===== config.mk =====
export PLATFORM = asap7
export DESIGN_NAME = pe_mac_vcounter_rs_flat
export DESIGN_NICKNAME = d
export VERILOG_FILES = /design/src/rtl/pe_mac_vcounter_rs_if.sv /design/src/rtl/pe_mac_vcounter_rs.sv /design/src/flat_wrapper.sv
export SDC_FILE = /design/constraint.sdc
export NUM_CORES = 1
export LEC_CHECK = 0
export BUFFER_PORTS_ARGS = -buffer_cell BUFx2_ASAP7_75t_R
export CAP_MARGIN = 20
export CORE_UTILIZATION = 56
export CORNER = WC
export DETAILED_ROUTE_END_ITERATION = 16
export HOLD_SLACK_MARGIN = 3.0
export PLACE_DENSITY = 0.8
export REMOVE_ABC_BUFFERS = 1
export SKIP_CTS_REPAIR_TIMING = 1
export SLEW_MARGIN = 20
export SYNTH_ARGS = -nofsm -noshare
export SYNTH_HDL_FRONTEND = slang
export SYNTH_SLANG_ARGS = --single-unit

===== constraint.sdc =====
# times in ps, capacitances in fF
create_clock -name i_clock -period 1460 [get_ports i_clock]
set_input_delay 146 -clock i_clock [delete_from_list [all_inputs] [get_ports i_clock]]
set_output_delay 146 -clock i_clock [all_outputs]
set_load 2 [all_outputs]

===== src/rtl/pe_mac_vcounter_rs_if.sv =====
// rtl/pe_mac_vcounter_rs_if.sv - operand, control and result bundle for the MAC processing element
interface pe_mac_vcounter_rs_if #(
    parameter int I_BITS        = 8,
    parameter int MAX_DIMENSION = 16,
    parameter int DIM_BITS      = $clog2(MAX_DIMENSION + 1),
    parameter int ACC_BITS      = 2 * I_BITS + $clog2(MAX_DIMENSION),
    parameter int O_BITS        = 2 * I_BITS,
    parameter int SHIFT_BITS    = $clog2(ACC_BITS - O_BITS + 1)
);
    logic                     i_valid;
    logic [DIM_BITS-1:0]      i_dimension;
    logic [SHIFT_BITS-1:0]    i_shift;
    logic                     i_a_reset;
    logic                     i_b_reset;
    logic signed [I_BITS-1:0] i_a;
    logic signed [I_BITS-1:0] i_b;
    logic                     o_a_reset;
    logic                     o_b_reset;
    logic signed [I_BITS-1:0] o_a;
    logic signed [I_BITS-1:0] o_b;
    logic signed [O_BITS-1:0] o_c;
    logic                     o_c_valid;
    logic                     o_finish;
    logic                     o_overflow;

    modport master (
        output i_valid, i_dimension, i_shift, i_a_reset, i_b_reset, i_a, i_b,
        input  o_a_reset, o_b_reset, o_a, o_b, o_c, o_c_valid, o_finish, o_overflow
    );

    modport slave (
        input  i_valid, i_dimension, i_shift, i_a_reset, i_b_reset, i_a, i_b,
        output o_a_reset, o_b_reset, o_a, o_b, o_c, o_c_valid, o_finish, o_overflow
    );
endinterface


===== src/rtl/pe_mac_vcounter_rs.sv =====
// rtl/pe_mac_vcounter_rs.sv - systolic MAC PE with run-time dot-product length and rounded held result
// Optional saturation of the result to O_BITS is enabled by defining PE_SATURATE_EN.
module pe_mac_vcounter_rs #(
    parameter int I_BITS        = 8,
    parameter int MAX_DIMENSION = 16,
    parameter int DIM_BITS      = $clog2(MAX_DIMENSION + 1),
    parameter int ACC_BITS      = 2 * I_BITS + $clog2(MAX_DIMENSION),
    parameter int O_BITS        = 2 * I_BITS,
    parameter int SHIFT_BITS    = $clog2(ACC_BITS - O_BITS + 1)
) (
    input  logic                  i_clock,
    input  logic                  i_reset,
    pe_mac_vcounter_rs_if.slave   io_bus
);
    localparam int MAX_SHIFT = ACC_BITS - O_BITS;

    typedef enum logic {S_IDLE, S_ACCUM} state_t;

    state_t                     r_state;
    logic [DIM_BITS-1:0]        r_dim;
    logic [DIM_BITS-1:0]        r_cnt;
    logic signed [ACC_BITS-1:0] r_acc;
    logic signed [I_BITS-1:0]   r_a;
    logic signed [I_BITS-1:0]   r_b;
    logic                       r_a_reset;
    logic                       r_b_reset;
    logic signed [O_BITS-1:0]   r_c;
    logic                       r_c_valid;
    logic                       r_finish;
    logic                       r_overflow;

    logic                       w_soft_rst;
    logic signed [2*I_BITS-1:0] w_prod;
    logic signed [ACC_BITS-1:0] w_prod_ext;
    logic signed [ACC_BITS-1:0] w_sum;
    logic [DIM_BITS-1:0]        w_dim_start;
    logic                       w_last;
    logic [SHIFT_BITS-1:0]      w_shift;
    logic signed [ACC_BITS:0]   w_half;
    logic signed [ACC_BITS:0]   w_rounded;
    logic signed [O_BITS-1:0]   w_c;
    logic                       w_overflow;

    assign w_soft_rst = io_bus.i_a_reset | io_bus.i_b_reset;
    assign w_prod     = (2*I_BITS)'(io_bus.i_a) * (2*I_BITS)'(io_bus.i_b);
    assign w_prod_ext = ACC_BITS'(w_prod);
    // The accumulator is always zero in IDLE, so this is also the single-beat result.
    assign w_sum      = r_acc + w_prod_ext;

    always_comb begin
        w_dim_start = io_bus.i_dimension;
        if (io_bus.i_dimension == '0) begin
            w_dim_start = DIM_BITS'(1);
        end else if (io_bus.i_dimension > DIM_BITS'(MAX_DIMENSION)) begin
            w_dim_start = DIM_BITS'(MAX_DIMENSION);
        end
    end

    assign w_last = (r_state == S_IDLE) ? (w_dim_start == DIM_BITS'(1))
                                        : !((r_cnt + DIM_BITS'(1)) < r_dim);

    // One extra bit of headroom so the rounding increment cannot wrap the sum.
    assign w_shift   = (io_bus.i_shift > SHIFT_BITS'(MAX_SHIFT)) ? SHIFT_BITS'(MAX_SHIFT) : io_bus.i_shift;
    assign w_half    = ((ACC_BITS+1)'(1) << w_shift) >> 1;
    assign w_rounded = ((ACC_BITS+1)'(w_sum) + w_half) >>> w_shift;

`ifdef PE_SATURATE_EN
    localparam logic signed [ACC_BITS:0] SAT_MAX = (ACC_BITS+1)'((1 << (O_BITS - 1)) - 1);
    localparam logic signed [ACC_BITS:0] SAT_MIN = ~SAT_MAX;

    always_comb begin
        w_c        = w_rounded[O_BITS-1:0];
        w_overflow = 1'b0;
        if (w_rounded > SAT_MAX) begin
            w_c        = SAT_MAX[O_BITS-1:0];
            w_overflow = 1'b1;
        end else if (w_rounded < SAT_MIN) begin
            w_c        = SAT_MIN[O_BITS-1:0];
            w_overflow = 1'b1;
        end
    end
`else
    logic w_unused_msbs;
    assign w_unused_msbs = ^w_rounded[ACC_BITS:O_BITS];
    assign w_c           = w_rounded[O_BITS-1:0];
    assign w_overflow    = 1'b0;
`endif

    always_ff @(posedge i_clock or negedge i_reset) begin
        if (!i_reset) begin
            r_state    <= S_IDLE;
            r_dim      <= DIM_BITS'(1);
            r_cnt      <= '0;
            r_acc      <= '0;
            r_a        <= '0;
            r_b        <= '0;
            r_a_reset  <= 1'b0;
            r_b_reset  <= 1'b0;
            r_c        <= '0;
            r_c_valid  <= 1'b0;
            r_finish   <= 1'b0;
            r_overflow <= 1'b0;
        end else if (!io_bus.i_valid) begin
            r_c_valid <= 1'b0;
        end else begin
            r_a_reset <= w_soft_rst;
            r_b_reset <= w_soft_rst;
            r_c_valid <= 1'b0;
            if (w_soft_rst) begin
                r_a     <= '0;
                r_b     <= '0;
                r_acc   <= '0;
                r_cnt   <= '0;
                r_state <= S_IDLE;
            end else begin
                r_a <= io_bus.i_a;
                r_b <= io_bus.i_b;
                if (r_state == S_IDLE) begin
                    r_finish <= 1'b0;
                    r_dim    <= w_dim_start;
                end
                if (w_last) begin
                    r_c        <= w_c;
                    r_overflow <= w_overflow;
                    r_c_valid  <= 1'b1;
                    r_finish   <= 1'b1;
                    r_acc      <= '0;
                    r_cnt      <= '0;
                    r_state    <= S_IDLE;
                end else if (r_state == S_IDLE) begin
                    r_acc   <= w_prod_ext;
                    r_cnt   <= DIM_BITS'(1);
                    r_state <= S_ACCUM;
                end else begin
                    r_acc <= w_sum;
                    r_cnt <= r_cnt + DIM_BITS'(1);
                end
            end
        end
    end

    assign io_bus.o_a_reset  = r_a_reset;
    assign io_bus.o_b_reset  = r_b_reset;
    assign io_bus.o_a        = r_a;
    assign io_bus.o_b        = r_b;
    assign io_bus.o_c        = r_c;
    assign io_bus.o_c_valid  = r_c_valid;
    assign io_bus.o_finish   = r_finish;
    assign io_bus.o_overflow = r_overflow;
endmodule


===== src/flat_wrapper.sv =====
// flat-port wrapper written by rule: the top's interface ports become plain ports
module pe_mac_vcounter_rs_flat 
#(
    parameter int I_BITS        = 8,
    parameter int MAX_DIMENSION = 16,
    parameter int DIM_BITS      = $clog2(MAX_DIMENSION + 1),
    parameter int ACC_BITS      = 2 * I_BITS + $clog2(MAX_DIMENSION),
    parameter int O_BITS        = 2 * I_BITS,
    parameter int SHIFT_BITS    = $clog2(ACC_BITS - O_BITS + 1)
)
  (i_clock, i_reset, io_bus_i_valid, io_bus_i_dimension, io_bus_i_shift, io_bus_i_a_reset, io_bus_i_b_reset, io_bus_i_a, io_bus_i_b, io_bus_o_a_reset, io_bus_o_b_reset, io_bus_o_a, io_bus_o_b, io_bus_o_c, io_bus_o_c_valid, io_bus_o_finish, io_bus_o_overflow);
  pe_mac_vcounter_rs_if #(.I_BITS(I_BITS), .MAX_DIMENSION(MAX_DIMENSION), .DIM_BITS(DIM_BITS), .ACC_BITS(ACC_BITS), .O_BITS(O_BITS), .SHIFT_BITS(SHIFT_BITS)) io_bus_i ();
  input  logic i_clock;
  input  logic i_reset;
  input wire logic [$bits(io_bus_i.i_valid)-1:0] io_bus_i_valid;
  input wire logic [$bits(io_bus_i.i_dimension)-1:0] io_bus_i_dimension;
  input wire logic [$bits(io_bus_i.i_shift)-1:0] io_bus_i_shift;
  input wire logic [$bits(io_bus_i.i_a_reset)-1:0] io_bus_i_a_reset;
  input wire logic [$bits(io_bus_i.i_b_reset)-1:0] io_bus_i_b_reset;
  input wire logic [$bits(io_bus_i.i_a)-1:0] io_bus_i_a;
  input wire logic [$bits(io_bus_i.i_b)-1:0] io_bus_i_b;
  output wire logic [$bits(io_bus_i.o_a_reset)-1:0] io_bus_o_a_reset;
  output wire logic [$bits(io_bus_i.o_b_reset)-1:0] io_bus_o_b_reset;
  output wire logic [$bits(io_bus_i.o_a)-1:0] io_bus_o_a;
  output wire logic [$bits(io_bus_i.o_b)-1:0] io_bus_o_b;
  output wire logic [$bits(io_bus_i.o_c)-1:0] io_bus_o_c;
  output wire logic [$bits(io_bus_i.o_c_valid)-1:0] io_bus_o_c_valid;
  output wire logic [$bits(io_bus_i.o_finish)-1:0] io_bus_o_finish;
  output wire logic [$bits(io_bus_i.o_overflow)-1:0] io_bus_o_overflow;
  assign io_bus_i.i_valid = io_bus_i_valid;
  assign io_bus_i.i_dimension = io_bus_i_dimension;
  assign io_bus_i.i_shift = io_bus_i_shift;
  assign io_bus_i.i_a_reset = io_bus_i_a_reset;
  assign io_bus_i.i_b_reset = io_bus_i_b_reset;
  assign io_bus_i.i_a = io_bus_i_a;
  assign io_bus_i.i_b = io_bus_i_b;
  assign io_bus_o_a_reset = io_bus_i.o_a_reset;
  assign io_bus_o_b_reset = io_bus_i.o_b_reset;
  assign io_bus_o_a = io_bus_i.o_a;
  assign io_bus_o_b = io_bus_i.o_b;
  assign io_bus_o_c = io_bus_i.o_c;
  assign io_bus_o_c_valid = io_bus_i.o_c_valid;
  assign io_bus_o_finish = io_bus_i.o_finish;
  assign io_bus_o_overflow = io_bus_i.o_overflow;
  pe_mac_vcounter_rs #(.I_BITS(I_BITS), .MAX_DIMENSION(MAX_DIMENSION), .DIM_BITS(DIM_BITS), .ACC_BITS(ACC_BITS), .O_BITS(O_BITS), .SHIFT_BITS(SHIFT_BITS)) u_core (.i_clock(i_clock), .i_reset(i_reset), .io_bus(io_bus_i));
endmodule

Word-level counts from Yosys, hierarchy flattened
Cells that the tools add are included.

cells by class
  add/subtract/negate cells = 3
  $mul = 1
  order comparisons = 3
  eq/ne operators = 2
  shift operators = 2
  muxes and demuxes = 19
  bitwise logic cells = 3
  reduce and logical (&&, ||, !) cells = 5

operators by type and width
  cell                                                                count
  20-bit two-way mux                                                  3
  5-bit two-way mux                                                   5
  20-bit by 21-bit adder with 21-bit output                           1
  1-bit by 3-bit << shifter with 21-bit output, first input constant  1
  21-bit by 3-bit >>> shifter with 16-bit output                      1
  20-bit by 16-bit adder with 20-bit output                           1
  8-bit by 8-bit multiplier with 16-bit output                        1
  8-bit two-way mux                                                   2
  3-bit AND reduction                                                 3
  1-bit two-way mux                                                   8
  5-bit by 1-bit adder with 5-bit output, second input constant       1
  5-bit by 1-bit == test with 1-bit output, second input constant     1
  5-bit greater-than comparator, second input constant                1
  5-bit logical NOT                                                   1
  5-bit < comparator                                                  1
  3-bit greater-than comparator, second input constant                1
  3-bit two-way mux                                                   1
  2-bit != test, second input constant                                1
  1-bit inverter                                                      2
  1-bit logical NOT                                                   1
  1-bit OR                                                            1

storage, ports and cells
  register bits = 66
  input port bits = 29
  output and inout port bits = 37
  logic and storage cells = 48

Longest topological paths before layout
Gate-level depths: netlist (run 1).

  depth after elaboration = 8
  mapped depth = 31
  gate-level depth less buffers = 29

Worst setup path after synthesis (run 1)
OpenSTA, ideal clock, no wires.

  path kind = input -> register
  start = input port io_bus_i_b[0]
  end = register u_core.r_c[15], in the netlist u_core.io_bus.o_c[15]
  setup time = 10.6 ps
  data arrival time = 1641.6 ps
  required time = 1449.4 ps
  slack = -192.1 ps
  cell stages on the path = 30
  buffers on the path = 3
  cell sequence = BUFx3 > BUFx2 > NAND2x1 > XNOR2x2 > FAx1 > XOR2x2 > FAx1 > INVx1 > FAx1 > INVx1 > FAx1 > FAx1 > INVx1 > MAJx2 > AOI211x1 > OR4x1 > AND4x1 > OAI22x1 > MAJx2 > OA21x2 > AO21x1 > FAx1 > XNOR2x2 > XNOR2x1 > AND2x2 > AND5x1 > XNOR2x1 > OR3x1 > OA211x2 > BUFx6f

on the way
  word-level cells in the longest chain between the ends = 4

ends and longest elaborated chain
  what                                            line                       source
  from (decl)                                     flat_wrapper.sv:21         input wire logic [$bits(io_bus_i.i_b)-1:0] io_bus_i_b;
  8-bit by 8-bit multiplier with 16-bit output    pe_mac_vcounter_rs.sv:45   assign w_prod = (2*I_BITS)'(io_bus.i_a) * (2*I_BITS)'(io_bus.i_b);
  20-bit by 16-bit adder with 20-bit output       pe_mac_vcounter_rs.sv:48   assign w_sum = r_acc + w_prod_ext;
  20-bit by 21-bit adder with 21-bit output       pe_mac_vcounter_rs.sv:65   assign w_rounded = ((ACC_BITS+1)'(w_sum) + w_half) >>> w_shift;
  21-bit by 3-bit >>> shifter with 16-bit output  pe_mac_vcounter_rs.sv:65
  to (signal assigned)                            pe_mac_vcounter_rs.sv:123  r_c <= w_c;
  to (decl)                                       pe_mac_vcounter_rs.sv:27   logic signed [O_BITS-1:0] r_c;

No other way between the ends.
A chain may end at the register's enable or synchronous reset.

Final worst setup path (run 1)
  start = input port io_bus_i_a[4]
  end = register u_core.r_c[15], in the netlist u_core.io_bus.o_c[15]

on the way
  word-level cells in the longest chain between the ends = 4

ends and longest elaborated chain
  what                                            line                      source
  from (decl)                                     flat_wrapper.sv:20        input wire logic [$bits(io_bus_i.i_a)-1:0] io_bus_i_a;
  8-bit by 8-bit multiplier with 16-bit output    pe_mac_vcounter_rs.sv:45
  20-bit by 16-bit adder with 20-bit output       pe_mac_vcounter_rs.sv:48
  20-bit by 21-bit adder with 21-bit output       pe_mac_vcounter_rs.sv:65
  21-bit by 3-bit >>> shifter with 16-bit output  pe_mac_vcounter_rs.sv:65

No other way between the ends.

==> results.md, run 1 <==
* CP max stage cell: FAx1
* Slowest Stage Delay on Critical Path at 131 ps
* Distinct cell type count after synthesis at 48
* Asr flop ratio synth at 1.00
* Vias at 8171
* Area of the core at 198 µm²
* Gpl congestion at 0.566
* DRT antenna net count at 0
* Status: finished, final reports clean
* Global-route wire length before repair at 3.49 mm
* Die Wd at 16.1 µm
* Crit path time final at 1410 ps
* Die height at 16.1 µm
* Worst-Skew Late Latency at 99 ps
* R2R Path Start: u_core.r_acc[0]$_DFFE_PN0P_
* CTS tree: done
* Slew @ Worst Pin at 221 ps
* Switching share of power at 0.446
* Total CTS buffers at 9
* Power Density at 4370 nW/µm²
* Max_cap viols at 0
* Worst Setup End Kind: register
* DRC viols at 0
* Final std cells w/o fill at 1209
* Syn Std Cell Area at 112 µm²
* Main synth FF type: DFFASRHQNx1
* Combinational power share at 0.851
* Ports at 66
* Die ar. at 260 µm²
* TritonRoute pass-1 iters at 6
* Gate Count Post-Synth at 898
* Design Area, Final at 129 µm²
* Detailed-placement wirelength estimate at 1.67 mm
* Worst Path Required at 1528 ps
* Root buf cell: BUFx4
* Vias in the first global route at 7856
* H-tree levels at 3
* Crit path launch: io_bus_i_a[4]
* P_sw at 251 µW
* Setup crit start kind: primary input
* LEAKAGE at 1290 nW
* Yosys warnings at 1
* Seq pwr share at 0.094
* Final Util at 0.651
* WS Path Type: in2reg
* F_max at 709 MHz
* WL final at 2.07 mm
* Yosys reg bits at 66
* Commonest cells after routing, fill and taps aside: BUFx2, INVx1, AND2x2
* DRT iter0 DRCs at 200
* Total Routing Usage GR at 0.0994
* Final nets at 1185
* Initial Util at 0.564
* Setup violations, final at 0
* GRT overflow at 0
* Area delta synth->final at 15.4%
* Via/cell ratio at 6.76
* CP Max Fanout at 6
* CTS Sinks at 66
* RSZ-0062 raised after global routing: no
* Skew final at 7.69 ps
* Dpl cell area at 127 µm²
* Sequential share of the synthesized area at 0.224
* Final hold slack at 71.3 ps
* WP data arrival at 1479 ps
* Placement Rows at 52
* Clock Pin Slew Worst Setup and Hold Paths at 40 ps
* Average size of a mapped cell at 0.124 µm²
* Hold Fails Final Rpt at 0
* Hold Path Class: in2async
* # port buffers at 64
* # diodes at 0
* Slew HR at 0.310
* Slew Limit Fails at 0
* Internal at 311 µW
* Clock Tree Buf Depth at 2
* Most common cell after layout, fill and taps aside: BUFx2
* Clk pwr share at 0.055
* Fillers at 1051
* Fraction of layout cells with a size suffix above 1 at 0.416
* Design Power at 563 µW
* Worst vdd ir at 2.23 mV
* Final period util at 0.966
* Largest net degree at the start of global routing at 41
* Routed WL per cell at 1.71 µm
* CP most frequent cell: FAx1
* Placed insts at 1190
-- worst paths after layout --
| check | cells after the start | end | slack [ps] |
|---|---|---|---|
| worst max-delay path | 29 | u_core.io_bus.o_c[15]$_DFFE_PN0P_ | 50 |
| worst min-delay path | 1 | u_core.io_bus.o_c[5]$_DFFE_PN0P_ | 71 |
| worst min register to register | 1 | u_core.io_bus.o_c[2]$_DFFE_PN0P_ | 85 |
| max in group asynchronous | 2 | u_core.r_dim[0]$_DFFE_PN1P_ | 1147 |
| min in group i_clock | 2 | u_core.io_bus.o_b[4]$_DFFE_PN0P_ | 84 |
| worst max register to register | 27 | u_core.io_bus.o_c[15]$_DFFE_PN0P_ | 265 |
-- flip-flops by register name, summed over array words and instances (netlist names) --
signal and cells:
u_core.r_cnt 5, u_core.r_state 1, u_core.io_bus.o_c_valid 1, u_core.io_bus.o_b 8, u_core.io_bus.o_a_reset 1, u_core.r_dim 5
u_core.io_bus.o_c 16, u_core.io_bus.o_a 8, u_core.io_bus.o_finish 1, u_core.r_acc 20
-- routing by layer --
metal  routed length (µm)  global-route usage
M7                      0                   0
M6                      0                   0
M5                     24              0.0143
M4                    208              0.0299
M3                   1130               0.223
M2                    708               0.212
-- stage by stage --
stage	setup TNS [ps]	setup WS, ps
global placement	-104	-60.2
finish	0	49.6
global route	0	4.84
detailed placement	-147	-74.5
CTS	0	30.8
floorplan	-196	-109
-- worst max-delay path, delay by kind of cell --
kind | cells | cell delay, ps
AND/OR/NAND/NOR | 5 | 191
AO/OA/AOI/OAI | 6 | 248
adder cells (fa/ha/maj) | 7 | 451
XOR/XNOR | 5 | 229
buffers and inverters | 6 | 208
-- final cells by class --
class,instances,area [µm²],share of cell area
multi-input combinational,619,75.0,0.582
clock buffer,9,0.919,0.00713
tap,104,3.03,0.0235
tie,67,2.93,0.0227
clock inverter,7,0.977,0.00758
inverter,140,6.14,0.0476
timing repair buffer,197,14.8,0.115
sequential,66,25.0,0.194
-- power groups by stage --
stage	Clock, mW	Combinational (mW)	Sequential, mW
6_report	0.0311	0.479	0.0530
5_1_grt	0.0328	0.501	0.0537
4_1_cts	0.0312	0.477	0.0531
3_5_place_dp	0	0.476	0.0541
3_3_place_gp	0	0.471	0.0539
2_1_floorplan	0	0.375	0.0534
-- kinds of logic (layout without fill, tap and decap cells) --
logic type | Yosys count | count (layout) | synth area share
compound gates | 208 | 208 | 0.218
xor+xnor | 83 | 83 | 0.121
fa+ha+maj | 72 | 72 | 0.121
buf+inv | 211 | 353 | 0.104
flops | 66 | 66 | 0.224
other cells | 2 | 67 | 0.000783
simple gates | 256 | 256 | 0.211
-- cell usage after synthesis (22+ instances only) --
| master | instances | share of area |
|---|---|---|
| NAND2x1 | 52 | 0.041 |
| AND2x2 | 75 | 0.059 |
| OA21x2 | 29 | 0.027 |
| FAx1 | 56 | 0.10 |
| OR2x2 | 23 | 0.018 |
| INVx1 | 139 | 0.054 |
| XNOR2x2 | 50 | 0.072 |
| NOR2x1 | 30 | 0.024 |
| AO21x1 | 60 | 0.047 |
| XOR2x2 | 22 | 0.032 |
| AND3x1 | 24 | 0.019 |
| DFFASRHQNx1 | 66 | 0.22 |
| BUFx2 | 61 | 0.040 |
Power figures use the tool's default switching activity.
==> inputs of run 2 (changes only) <==
- CAP_MARGIN: 20 -> 5
- PLACE_DENSITY: 0.8 -> 0.84
- RECOVER_POWER: unset -> 25
==> run 2 against run 1 <==
Worst hold slack improved by 8.8 ps. Utilization increased by 0.75 points. Global-route usage increased by 0.26 points. Sequential power about the same. Cell count increased by 0.66%. Register-to-register slack got worse by 7 ps. Sequential share of layout area decreased by 0.22 points. Fmax decreased by 1.5%. Critical path depth increased by 2. Via count increased by 0.61%. Count of clock-buffer cells in the layout unchanged. First-iteration DRC count increased by 24%. Largest power group unchanged.
==> results.md, run 2 (synthesis results as in run 1) <==
* Status: finished, final reports clean
* Slew HR at 0.175
* Total Routing Usage GR at 0.102
* Root buf cell: BUFx4
* Routed WL per cell at 1.76 µm
* Ports at 66
* Final hold slack at 80.2 ps
* Die Wd at 16.1 µm
* CP max stage cell: FAx1
* GRT overflow at 0
* Die ar. at 260 µm²
* Worst Setup End Kind: register
* Final worst-path setup slack at 27.8 ps
* End point of the critical path: u_core.io_bus.o_c[15]$_DFFE_PN0P_
* Clock Pin Slew Worst Setup and Hold Paths at 38 ps
* Detailed-placement wirelength estimate at 1.69 mm
* Max_cap viols at 0
* Clk pwr share at 0.052
* Final period util at 0.981
* F_max at 698 MHz
* Gpl congestion at 0.574
* Worst Path Required at 1547 ps
* # diodes at 0
* Pre-CTS WS at -121 ps
* Vias in the first global route at 7930
* CTS Sinks at 66
* H-tree levels at 3
* CTS tree: done
* DRT antenna net count at 0
* Hold Fails Final Rpt at 0
* Die height at 16.1 µm
* Placed insts at 1185
* Final nets at 1193
* DRT iter0 DRCs at 247
* Worst r2r dst: u_core.io_bus.o_c[15]$_DFFE_PN0P_
* P_sw at 251 µW
* M2 WL at 699 µm
* Total CTS buffers at 9
* Slew Limit Fails at 0
* Seq pwr share at 0.095
* Fraction of layout cells with a size suffix above 1 at 0.421
* Area of the core at 198 µm²
* Fillers at 940
* Largest register by flop count: u_core.r_acc
* Crit path time final at 1432 ps
* Max reg flops at 20
* Vias at 8221
* Slowest Stage Delay on Critical Path at 119 ps
* Worst-Skew Late Latency at 97 ps
* Number of cells on the critical path at 31
* Clock Tree Buf Depth at 2
* WL final at 2.14 mm
* Largest net degree at the start of global routing at 39
* Delay-heaviest family, CP: adder cells
* DR WL M3 at 1.21 mm
* M4 wire length at 212 µm
* CP most frequent cell: FAx1
* TritonRoute pass-1 iters at 4
* Setup crit start kind: primary input
* Design Area, Final at 130 µm²
* Commonest cells after routing, fill and taps aside: BUFx2, INVx1, AND2x2
* Initial Util at 0.564
* Crit path buffers/inverters at 7
* Area delta synth->final at 16.7%
* Combinational power share at 0.853
* Total negative slack at 0 ps
* Crit path launch: io_bus_i_a[4]
* Via/cell ratio at 6.76
* Setup violations, final at 0
* Reg-to-reg slack, setup at 257 ps
* Placement Rows at 52
* Dpl cell area at 126 µm²
* Power Density at 4290 nW/µm²
* Hold Path Stages at 2
* Worst vdd ir at 2.16 mV
* LEAKAGE at 1310 nW
* Final std cells w/o fill at 1217
* Switching share of power at 0.448
* R2R Path Start: u_core.r_acc[0]$_DFFE_PN0P_
* WP data arrival at 1519 ps
* Most common cell after layout, fill and taps aside: BUFx2
* Hold Path Class: in2reg
* Global-route wire length before repair at 3.58 mm
* Slew @ Worst Pin at 264 ps
* DRC viols at 0
* WS Path Type: in2reg
* # port buffers at 64
* R2R cell count at 27
* Internal at 307 µW
* Skew final at 7.17 ps
* CP Max Fanout at 3
## run 2: cell types whose count changed in the layout (fill, tap and decap cells not counted), sizes merged
cell / previous run / this run
BUF: 206 / 214
## run 2: stage by stage
step / power (mW) / util
floorplan: 0.428 / -
global placement: 0.516 / 0.639
detailed placement: 0.523 / 0.639
CTS: 0.552 / 0.648
global route: 0.583 / 0.659
finish: 0.559 / 0.659
## run 2: layout make-up
cell class / count / area [µm²] / share of cell area
timing repair buffer: 205 / 16.2 / 0.124
sequential: 66 / 25.0 / 0.192
clock inverter: 7 / 0.846 / 0.00649
multi-input combinational: 619 / 75.3 / 0.578
tie: 67 / 2.93 / 0.0225
clock buffer: 9 / 0.919 / 0.00705
inverter: 140 / 6.14 / 0.0471
tap: 104 / 3.03 / 0.0233
## run 2: power groups by stage
stage	registers, mW	logic [mW]	clock network [mW]
detailed placement	0.0540	0.469	0
floorplan	0.0534	0.375	0
global route	0.0536	0.498	0.0310
finish	0.0531	0.477	0.0290
CTS	0.0530	0.469	0.0294
global placement	0.0538	0.462	0
## run 2: worst min-delay path by stage
stage                                           startpoint                               end  slack, ps
after detailed placement  u_core.io_bus.o_c[2]$_DFFE_PN0P_  u_core.io_bus.o_c[2]$_DFFE_PN0P_         83
after CTS                                          i_reset  u_core.io_bus.o_c[5]$_DFFE_PN0P_         70
after floorplan           u_core.io_bus.o_c[2]$_DFFE_PN0P_  u_core.io_bus.o_c[2]$_DFFE_PN0P_         79
after global placement    u_core.io_bus.o_c[2]$_DFFE_PN0P_  u_core.io_bus.o_c[2]$_DFFE_PN0P_         82
final                                        io_bus_i_a[2]  u_core.io_bus.o_a[2]$_DFFE_PN0P_         80
after global routing                         io_bus_i_b[3]  u_core.io_bus.o_b[3]$_DFFE_PN0P_         72
## run 2: per-layer routing
layer | track usage | up-vias | part of all wire
M1 | - | 3153 | -
M2 | 0.215 | 4616 | 0.33
M3 | 0.232 | 425 | 0.56
M4 | 0.0279 | 27 | 0.099
M5 | 0.0159 | 0 | 0.011
M6 | 0 | 0 | 0
M7 | 0 | - | 0
## run 2: worst reg2reg max path: cells and delay by family (launching register included)
kind	cells	stage delay, ps
fa+ha+maj	9	410
simple gates	6	246
compound gates	5	193
xor+xnor	3	130
buf+inv	4	122
flops	1	97
==> inputs of run 3 (changes only) <==
- CORE_ASPECT_RATIO: unset -> 0.8
- MAX_ROUTING_LAYER: unset -> M5
- RECOVER_POWER: 25 -> 100
==> run 3 against run 2 <==
Worst hold slack lost 22 ps. Utilization grew 0.18 points. Critical path type unchanged. Global-route usage up 3.1 points. Design area shrank 1.1%. Critical endpoint unchanged. Combinational power about the same. Clock skew shrank 0.64 ps. Power is 1.1% higher. Die area rose by 0.13%. Fmax fell by 0.18%.
==> results.md, run 3 (synthesis results as in run 1) <==
* Status: finished, final reports clean
* CP Max Fanout at 6
* Vias at 8452
* Power Density at 4390 nW/µm²
* Clk pwr share at 0.060
* Largest register by flop count: u_core.r_acc
* GRT overflow at 0
* H-tree levels at 3
* R2R cell count at 27
* Area delta synth->final at 15.4%
* Die height at 14.6 µm
* Slowest Stage Delay on Critical Path at 115 ps
* Commonest cells after routing, fill and taps aside: BUFx2, INVx1, AND2x2
* Hold Fails Final Rpt at 0
* Placement Rows at 46
* Placed insts at 1161
* Final std cells w/o fill at 1194
* Total Routing Usage GR at 0.133
* Max_cap viols at 0
* CP most frequent cell: FAx1
* Total negative slack at 0 ps
* Clock Tree Buf Depth at 2
* DRT antenna net count at 0
* Internal at 315 µW
* Hold Path Class: in2async
* Combinational power share at 0.846
* # port buffers at 64
* Dpl cell area at 125 µm²
* Routed WL per cell at 1.80 µm
* Total CTS buffers at 9
* DRT iter0 DRCs at 218
* Worst Path Required at 1544 ps
* WS Path Type: in2reg
* Fraction of layout cells with a size suffix above 1 at 0.416
* Switching share of power at 0.440
* Design Area, Final at 129 µm²
* F_max at 697 MHz
* Max reg flops at 20
* Fillers at 915
* Slew @ Worst Pin at 238 ps
* Crit path time final at 1435 ps
* Final period util at 0.983
* Design Power at 565 µW
* Largest net degree at the start of global routing at 46
* Worst Setup End Kind: register
* P_sw at 249 µW
* Setup violations, final at 0
* CTS tree: done
* Slew HR at 0.256
* Via/cell ratio at 7.08
* CTS Sinks at 66
* Final nets at 1182
* Slew Limit Fails at 0
* Most common cell after layout, fill and taps aside: BUFx2
* TritonRoute pass-1 iters at 4
* Ports at 66
* Initial Util at 0.572
* Root buf cell: BUFx4
* Clock Pin Slew Worst Setup and Hold Paths at 36 ps
* LEAKAGE at 1300 nW
* WP data arrival at 1519 ps
* Die ar. at 260 µm²
* Die Wd at 17.8 µm
* Worst vdd ir at 2.25 mV
* Setup crit start kind: primary input
* Worst-Skew Late Latency at 93 ps
* Gpl congestion at 0.633
* WL final at 2.15 mm
* Vias in the first global route at 7778
* Detailed-placement wirelength estimate at 1.66 mm
* Seq pwr share at 0.094
* Skew final at 6.53 ps
* # diodes at 0
* Area of the core at 195 µm²
* DRC viols at 0
* CP max stage cell: FAx1
* Global-route wire length before repair at 3.59 mm
## run 3: metrics by stage
| step | hold slack, ps | util | setup WS, ps |
|---|---|---|---|
| final | 58.4 | 0.660 | 25.3 |
| after global routing | 53.8 | 0.660 | -13.8 |
| after CTS | 83.7 | 0.650 | -24.7 |
| after detailed placement | 84.0 | 0.640 | -119 |
| after global placement | 83.1 | 0.640 | -86.9 |
| after floorplan | 79.0 | - | -109 |
## run 3: power groups by stage
| stage | Clock, mW | Sequential, mW | Combinational, mW |
|---|---|---|---|
| floorplan | 0 | 0.0534 | 0.375 |
| global placement | 0 | 0.0536 | 0.466 |
| detailed placement | 0 | 0.0539 | 0.470 |
| CTS | 0.0338 | 0.0530 | 0.472 |
| global route | 0.0354 | 0.0537 | 0.499 |
| finish | 0.0338 | 0.0531 | 0.478 |
## run 3: final cells by class
class	instances	area (µm²)	share of cell area
sequential	66	25.0	0.194
tie	67	2.93	0.0227
clock inverter	2	0.190	0.00147
multi-input combinational	619	75.3	0.584
inverter	140	6.14	0.0476
timing repair buffer	194	14.9	0.116
clock buffer	14	1.75	0.0136
tap	92	2.68	0.0208
## run 3: worst max-delay path, delay by kind of cell
kind	cells	cell delay, ps
compound gates	7	293
xor+xnor	3	131
fa+ha+maj	6	405
buf+inv	7	270
simple gates	7	266
## run 3: routing by layer
layer,share of wire,vias up,routed length (µm),track usage
M7,0,-,0,-
M6,0,0,0,-
M5,0.030,0,64,0.0259
M4,0.12,66,262,0.0202
M3,0.50,622,1070,0.206
M2,0.35,4643,752,0.246
M1,-,3121,-,-
## run 3: path summary, 6_finish.rpt
path	endpoint	from	slack, ps
max in group asynchronous	u_core.r_dim[0]$_DFFE_PN1P_	i_reset	1020
worst max register to register	u_core.io_bus.o_c[15]$_DFFE_PN0P_	u_core.r_acc[0]$_DFFE_PN0P_	225
worst min register to register	u_core.io_bus.o_c[2]$_DFFE_PN0P_	u_core.io_bus.o_c[2]$_DFFE_PN0P_	83
min in group i_clock	u_core.io_bus.o_c[2]$_DFFE_PN0P_	u_core.io_bus.o_c[2]$_DFFE_PN0P_	83
worst min-delay path	u_core.r_acc[8]$_DFFE_PN0P_	i_reset	58
worst max-delay path	u_core.io_bus.o_c[15]$_DFFE_PN0P_	io_bus_i_b[0]	25
